### src/rtl/adc_bufer_pack.sv
// ADC sample packer: gathers three reads per group, queues {board, line, samples}
// in a 16-entry FIFO and streams entries to memory with a ready handshake.
module adc_bufer_pack #(
   parameter int DATA_W = 12,
   parameter int LINE_W = 8
) (
   input  logic                  FRC_IN,
   input  logic                  _RES,
   input  logic [DATA_W-1:0]     ADC_DATA,
   input  logic                  _RD,
   input  logic                  WRITE_BUFER,
   input  logic [3:0]            COUNT_BOARD,
   input  logic                  CHENGE_ADRES_IN,
   input  logic                  COUNTER_F_GO,
   input  logic                  MEM_READY,
   output logic                  MEM_WE,
   output logic [LINE_W+3:0]     MEM_ADDR,
   output logic [3*DATA_W-1:0]   MEM_DATA,
   output logic [4:0]            FIFO_LEVEL,
   output logic                  OVERFLOW,
   output logic                  FRAME_ERR
);
   localparam int ADDR_W  = LINE_W + 4;
   localparam int ENTRY_W = ADDR_W + 3 * DATA_W;
   localparam int DEPTH   = 16;

   typedef enum logic {IDLE, WRITE} state_t;

   logic [3:0]              strb_s1, strb_s2, strb_s3;   // {go, chg, wb, rd}
   logic [DATA_W-1:0]       adc_s1, adc_s2;
   logic [3:0]              board_s1, board_s2;
   logic                    rd_rise, wb_rise, ch_rise, go_rise, go;

   logic [1:0]              slot;
   logic [LINE_W-1:0]       line;
   logic [2:0][DATA_W-1:0]  samples;
   logic                    push_req, push_ok, full;
   logic [ENTRY_W-1:0]      push_entry;

   logic [ENTRY_W-1:0]      fifo_mem [DEPTH];
   logic [3:0]              wr_ptr, rd_ptr;
   logic [4:0]              count;
   logic                    pop, we_nxt;
   state_t                  state, state_nxt;

   always_ff @(posedge FRC_IN) begin
      // NOTE: non-blocking assignments make each stage take the previous cycle's value, so the chain is a true pipeline.
      if (!_RES) begin
         strb_s1  <= '0;
         strb_s2  <= '0;
         strb_s3  <= '0;
         adc_s1   <= '0;
         adc_s2   <= '0;
         board_s1 <= '0;
         board_s2 <= '0;
      end else begin
         strb_s1  <= {COUNTER_F_GO, CHENGE_ADRES_IN, WRITE_BUFER, _RD};
         strb_s2  <= strb_s1;
         strb_s3  <= strb_s2;
         adc_s1   <= ADC_DATA;
         adc_s2   <= adc_s1;
         board_s1 <= COUNT_BOARD;
         board_s2 <= board_s1;
      end
   end

   assign rd_rise = strb_s2[0] & ~strb_s3[0];
   assign wb_rise = strb_s2[1] & ~strb_s3[1];
   assign ch_rise = strb_s2[2] & ~strb_s3[2];
   assign go_rise = strb_s2[3] & ~strb_s3[3];
   assign go      = strb_s2[3];

   assign full       = (count == 5'(DEPTH));
   assign push_req   = go & wb_rise & (slot == 2'd3);
   assign push_ok    = push_req & (~full | pop);
   assign push_entry = {board_s2, line, samples};

   // Group assembly: the write strobe closes a group and reopens slot 0 in the same cycle.
   always_ff @(posedge FRC_IN) begin
      if (!_RES) begin
         slot      <= '0;
         line      <= '0;
         samples   <= '0;
         OVERFLOW  <= 1'b0;
         FRAME_ERR <= 1'b0;
      end else begin
         if (go_rise) begin
            OVERFLOW  <= 1'b0;
            FRAME_ERR <= 1'b0;
         end
         if (!go) begin
            slot <= '0;
            line <= '0;
         end else begin
            if (wb_rise) begin
               if (slot != 2'd3) FRAME_ERR <= 1'b1;
               if (rd_rise) begin
                  samples[0] <= adc_s2;
                  slot       <= 2'd1;
               end else begin
                  slot <= 2'd0;
               end
            end else if (rd_rise) begin
               if (slot == 2'd3) begin
                  FRAME_ERR <= 1'b1;
               end else begin
                  samples[slot] <= adc_s2;
                  slot          <= slot + 2'd1;
               end
            end
            if (ch_rise)       line <= '0;
            else if (push_req) line <= line + LINE_W'(1);
         end
         if (push_req && !push_ok) OVERFLOW <= 1'b1;
      end
   end

   // NOTE: the storage array has no reset; the pointers and count alone decide which entries are valid.
   always_ff @(posedge FRC_IN) begin
      if (push_ok) fifo_mem[wr_ptr] <= push_entry;
   end

   always_ff @(posedge FRC_IN) begin
      if (!_RES) begin
         wr_ptr <= '0;
         rd_ptr <= '0;
         count  <= '0;
      end else begin
         if (push_ok) wr_ptr <= wr_ptr + 4'd1;
         if (pop)     rd_ptr <= rd_ptr + 4'd1;
         case ({push_ok, pop})
            2'b10:   count <= count + 5'd1;
            2'b01:   count <= count - 5'd1;
            default: count <= count;
         endcase
      end
   end

   assign FIFO_LEVEL = count;

   always_comb begin
      // NOTE: every signal written here gets a default first so no path can infer a latch.
      state_nxt = state;
      pop       = 1'b0;
      we_nxt    = MEM_WE;
      case (state)
         IDLE: begin
            if (count != 5'd0) begin
               pop       = 1'b1;
               we_nxt    = 1'b1;
               state_nxt = WRITE;
            end
         end
         WRITE: begin
            if (MEM_READY) begin
               if (count != 5'd0) begin
                  pop = 1'b1;
               end else begin
                  we_nxt    = 1'b0;
                  state_nxt = IDLE;
               end
            end
         end
         default: state_nxt = IDLE;
      endcase
   end

   always_ff @(posedge FRC_IN) begin
      if (!_RES) begin
         state    <= IDLE;
         MEM_WE   <= 1'b0;
         MEM_ADDR <= '0;
         MEM_DATA <= '0;
      end else begin
         state  <= state_nxt;
         MEM_WE <= we_nxt;
         if (pop) {MEM_ADDR, MEM_DATA} <= fifo_mem[rd_ptr];
      end
   end

endmodule
### config.mk
export PLATFORM = ihp-sg13g2
export DESIGN_NAME = adc_bufer_pack
export DESIGN_NICKNAME = d
export VERILOG_FILES = /design/src/rtl/adc_bufer_pack.sv
export SDC_FILE = /design/constraint.sdc
export NUM_CORES = 1
export LEC_CHECK = 0
export ABC_AREA = 0
export CAP_MARGIN = 20
export CORE_ASPECT_RATIO = 1.75
export CORE_MARGIN = 35
export CORE_UTILIZATION = 45
export DETAILED_ROUTE_END_ITERATION = 7
export DONT_BUFFER_PORTS = 1
export HOLD_SLACK_MARGIN = 0.03
export SLEW_MARGIN = 20
export SYNTH_ARGS = -nofsm -noshare
export SYNTH_HDL_FRONTEND = slang
export SYNTH_SLANG_ARGS = --single-unit
### constraint.sdc
create_clock -name FRC_IN -period 2.63 [get_ports FRC_IN]
set_input_delay 0 -clock FRC_IN [delete_from_list [all_inputs] [get_ports FRC_IN]]
set_output_delay 0 -clock FRC_IN [all_outputs]
set_load 0.01 [all_outputs]
# == After elaboration in Yosys (flattened, before gate mapping) ==
# Memory sizes are Yosys's and may differ from the RTL's. A register that Yosys moved wholly into a read port is not among the register bits.
# Cells that the tools add are included.
# word_totals
mem_count,1
regBits,107
input_bits,23
ram_bits,768
elab_cells,100
output_inout_bits,56
# classes
n_bitwise,18
add_sub_neg,6
n_lt_le_gt_ge,2
eq_ne,9
muxes,31
reduce_logical,14
# memory_table
name,depth,width,read_ports,rd_ports_with_merged_regs,write_ports,line_no,text
fifo_mem,16,48,1,1,1,40,logic [ENTRY_W-1:0] fifo_mem [DEPTH];
# ops
cell,count
$mux 12,5
$bwmux 36,1
$demux 12 s2,1
$mux 1,17
$ne 2x2->1 const B,5
$not 1->1,10
$pmux 5 s2,1
$add 4x1->4 const B,2
$add 8x1->8 const B,1
$and 1x1->1,7
$mux 2,3
$pmux 1 s2,3
$reduce_and 3->1,2
$reduce_bool 2->1,3
$add 5x1->5 const B,1
$eq 5x5->1 const B,1
$reduce_bool 5->1,1
$sub 5x1->5 const B,1
$eq 2x2->1 const B,2
$reduce_and 2->1,2
$reduce_and 4->1,1
$lt 2x3->1 const B,1
$reduce_or 3->1,1
$add 2x1->2 const B,1
other kinds (5),7

# == Longest topological paths before layout ==
# depth
ltp_word,9
mapped_depth,10
ltp_nobuf,4

# == Least setup slack after synthesis ==
# No wires, ideal clock.
# synth_timing
kind,register to register
from,register strb_s2[3]
to,memory fifo_mem[12][27] (netlist bit)
period_less_slack_ns,1.300
t_arrival_ns,1.182
slack_ns,1.330
path_stages_with_launch,11
setup_time_ns,0.118
cell_sequence,dfrbpq_1 buf_8 nand3_1 buf_4 buf_8 nor4_2 nand4_1 buf_4 buf_8 buf_16 mux2_1
# synth_between
elab_chain_len,5
# synth_lines
item,line_no,text
from (decl),29,"logic [3:0] strb_s1, strb_s2, strb_s3;"
from (signal assigned),58,strb_s2 <= strb_s1;
$and 1x1->1 (2 in a row),74,assign push_req = go & wb_rise & (slot == 2'd3);
$and 1x1->1,75,assign push_ok = push_req & (~full | pop);
$mux 1,120,if (push_ok) fifo_mem[wr_ptr] <= push_entry;
$mux 1 (implied by the code),120,
to (decl),40,
# Every way passes these cells.

# == Final worst setup path ==
# layout_timing
from,register strb_s3[1]
to,memory fifo_mem[14][46] (netlist bit)
# layout_between
elab_chain_len,7
# layout_lines
item,line_no,text
from (decl),29,
from (signal assigned),59,strb_s3 <= strb_s2;
$not 1->1,68,assign wb_rise = strb_s2[1] & ~strb_s3[1];
$and 1x1->1,68,
$and 1x1->1 (2 in a row),74,
$and 1x1->1,75,
$mux 1,120,
$mux 1 (implied by the code),120,
# Every way passes these cells.

==> results by group <==
Synth
  • Number of register bits inferred by synthesis: a little over 900
  • Area share of and/or/nand/nor cells after synthesis: approximately 4.5%
  • Number of distinct standard cells referenced by the synthesized netlist: 33
  • Compound-Gate Fraction of Synth Area: less than 1%
  • Mux share of post-synthesis cell area: about 31%
  • Largest family of logic cells by synthesized area: multiplexers
  • Top cell type by total area after synthesis: dfrbpq_1
  • Synthesis Warnings: 1
  • Mapped Cells: around 2,800
  • XOR/XNOR Fraction of Synth Area: 0.171%
  • Post-synthesis instance area: approximately 76,000 sq um
  • Biggest area contributors in the synthesized netlist: dfrbpq_1 59%, mux2_1 21%, mux4_1 9.6%
  • Yosys top cell area share: 59.1%
  • Sequential-to-total area share from yosys stat: between 50 and 60%
  • Synthesized area divided by synthesized cell count: 27.4 sq um
  • Main flop type after synthesis: dfrbpq_1

STA
  • Max Freq: 441 MHz
  • Count of endpoints failing hold in the final timing report: 0
  • Clock Skew: between 0.02 and 0.025 ns
  • Worst slew slack as a fraction of its limit: 60.5%
  • Number of max-slew violations in the final report: 0
  • Final cycle utilization of the critical path: between 80 and 90%
  • Time the final worst path needs with I/O delays and setup: about 2.3 ns
  • Total Negative Setup Slacks: 0 ns
  • Pins over their fanout limit: 2
  • Transition at the pin with the smallest max-transition slack: around 0.99 ns
  • Unrepaired setup endpoints after global routing: false
  • Final setup violation count: 0

Global routing
  • Antenna violations before repair: 1
  • Routing usage on Metal3: around an eighth
  • Maximum number of pins on one net before global-route repair: 65
  • Number of global-route vias before repair: around 26,000
  • Layer with the highest usage after global routing: Metal2
  • Sum of overflow across all layers after global routing: 0
  • Metal4 layer usage reported by global route: less than 1%
  • Total Routing Usage GR: 7.82%
  • Metal2 usage in global routing: between 20% and 30%
  • Global-route wire length before repair: roughly 210,000 um

Routing
  • Wire length on Metal3: approximately 60,000 um
  • Average routed wire per standard cell: 36.0 um
  • Metal4 wirelength from detailed routing: ~1400 um
  • Antenna violation net count after detailed routing: 0
  • Initial detailed-routing violation count: around 1,100
  • Routed length on Metal2: 84,100 um
  • 1st-pass router iterations: 4
  • Remaining routing DRC violations: 0
  • Routed via count divided by cell count: ~5.9
  • Number of vias after detailed routing: roughly 24,000
  • Total detailed-routing wirelength: 145,000 um

CTS
  • Worst-skew pair later-pin latency: roughly 0.42 ns
  • Clock tree sinks: 923
  • CTS hold repair buffers: 87
  • Number of buffers added by the clock tree synthesis step: 165
  • Number of levels in the clock H-tree: 5
  • Post-cts sizing count: 0
  • Clock buffer depth: 4
  • Clock root buffer master: buf_16
  • Clock tree from TritonCTS: built
  • Clock transition at the register clock pins on the worst setup and hold paths after CTS: 0.02 ns
  • Setup fix buffers added after clock tree synthesis: 0

Power
  • Total power of the final layout: 36,500 uW
  • Clock group share of total power: around two fifths
  • Switching Share: about 16%
  • Leakage: roughly 5.4 uW
  • Gate power share: roughly 8%
  • Max VDD drop: roughly 0.012 V
  • Power spent charging and discharging nets: between 5000 and 6000 uW
  • Power per Cell Area: 396 nW/um^2
  • Cell internal power dissipation: 30,800 uW
  • Part of the power in registers: roughly 53%

Worst setup path
  • Highest-delay cell along the critical path: nand4_1
  • Kind of start point of the critical path: register
  • Cells traversed along the worst timing path: nand2b_1, nor4_2, nand4_1, buf_8, buf_2, mux2_1
  • Required time worst endpoint: between 2 and 3 ns
  • Maximum fanout along the worst path: 8
  • Depth of the worst register-to-register path: 6
  • Arrival time worst endpoint: 2.55 ns
  • Class of the most critical setup path: reg2reg
  • Nature of the critical path endpoint: register
  • Max incr delay on CP: 0.86 ns

Cells and area
  • Number of antenna diodes: 0
  • Share of post-route cells with drive strength above 1: approximately 6.5%
  • Nets: 4,048
  • Layout Area Growth over Synthesis: 20.5%

Die
  • Starting utilization of the core area: 45.4%
  • FP Rows: roughly 140
  • CORE AREA: between 150,000 and 200,000 sq um
  • Number of well taps: 0
  • # IOs: 79
  • Die Height: between 600 and 700 um
  • Floorplan die width: approximately 380 um
  • Die Outline Area: 235,000 sq um

Place
  • GPL Wtd Cong: 0.486
  • Total of buffers placed on input and output ports: 0
  • Detailed placement HPWL: about 100,000 um

Flow run
  • Max-cap violations: 0

Run status
  • Result of the run: finished with violations
  • Violated checks: fanout limit

Hold path
  • Path type of the worst min-delay path: in2reg
  • Cells on Worst Hold Path: 2
==> sequential cells by signal, indices dropped and copies added (netlist names), 2 cells and up <==
| signal | cells |
|---|---|
| fifo_mem | 768 |
| MEM_DATA | 36 |
| push_entry | 36 |
| MEM_ADDR | 12 |
| adc_s1 | 12 |
| adc_s2 | 12 |
| line | 8 |
| FIFO_LEVEL | 5 |
| board_s1 | 4 |
| board_s2 | 4 |
| rd_ptr | 4 |
| strb_s1 | 4 |
| strb_s2 | 4 |
| strb_s3 | 4 |
| wr_ptr | 4 |
| slot | 2 |
==> final timing paths <==
check | slack, ns | endpoint | start
max reg2reg | 0.36 | fifo_mem[14][46] | strb_s3[1]
max | 0.36 | fifo_mem[14][46] | strb_s3[1]
min | 0.07 | adc_s1[7] | _RES
min reg2reg | 0.26 | board_s2[2] | board_s1[2]
==> logic make-up after synthesis <==
group,after synthesis
compound gates,41
other cells,1
buf+inv,336
simple gates,397
flops,923
xor+xnor,9
mux,1087
==> cell usage in the layout (no fill, tap or decap), types with 17 or more instances in the layout <==
| master | Yosys | final |
|---|---|---|
| buf_4 | 40 | 17 |
| buf_16 | 2 | 178 |
| mux4_1 | 192 | 192 |
| buf_2 | 50 | 57 |
| dfrbpq_1 | 923 | 923 |
| nor2_1 | 24 | 24 |
| nand3_1 | 118 | 118 |
| a21oi_1 | 25 | 25 |
| tiehi | 1 | 923 |
| buf_1 | 184 | 298 |
| dlygate4sd3_1 | 0 | 90 |
| mux2_1 | 895 | 895 |
| and2_1 | 75 | 75 |
| nand2_1 | 115 | 115 |
==> power groups by stage <==
| stage | Sequential, uW | Clock [uW] | Combinational, uW |
|---|---|---|---|
| floorplan | 19300 | 0 | 2440 |
| global placement | 19300 | 0 | 2910 |
| detailed placement | 19300 | 0 | 2910 |
| CTS | 19200 | 14500 | 2980 |
| global route | 19200 | 15000 | 3150 |
| finish | 19200 | 14400 | 3000 |
==> cell usage after synthesis (3+ instances only) <==
cell type / count
dfrbpq_1: 923
mux2_1: 895
mux4_1: 192
buf_1: 184
nand3_1: 118
nand2_1: 115
and2_1: 75
buf_2: 50
buf_8: 50
buf_4: 40
a21oi_1: 25
nor2_1: 24
nand2b_1: 16
inv_1: 10
nand4_1: 9
nor4_1: 8
nor2b_1: 7
nor3_1: 7
xnor2_1: 7
o21ai_1: 6
a22oi_1: 5
and3_1: 5
a221oi_1: 3
nor4_2: 3
==> critical path: cells and delay by family, from the launching register on <==
| family | cells | cell delay (ns) |
|---|---|---|
| buffers and inverters | 2 | 0.45 |
| flip-flops | 1 | 0.17 |
| multiplexers | 1 | 0.16 |
| AND/OR/NAND/NOR | 3 | 1.37 |
==> metal layers <==
metal	share of wire, %	vias to the layer above
Metal1	-	12600
Metal2	58	10900
Metal3	41	211
Metal4	0.96	2
Metal5	0.014	-
==> final cells by class <==
class | count | area (sq um)
fill | 8351 | 76200
multi-input combinational | 1534 | 27600
tie | 923 | 6700
sequential | 923 | 45200
timing repair buffer | 468 | 4540
clock buffer | 178 | 8070
inverter | 10 | 54.4
==> per-stage QoR <==
step | setup WS, ns | hold slack, ns | util, % | instances | area [sq um]
2_1_floorplan | 1.33 | 0.0913 | - | 3716 | 83200
3_3_place_gp | 0.461 | 0.0921 | 49.0 | 3759 | 82500
3_5_place_dp | 0.400 | 0.0932 | 49.0 | 3759 | 82500
4_1_cts | 0.0462 | 0.0308 | 54.7 | 4024 | 92000
5_1_grt | 0.222 | 0.0308 | 54.7 | 4036 | 92100
6_report | 0.362 | 0.0733 | 54.7 | 4036 | 92100
No activity file was read; power rests on OpenSTA's default activity.
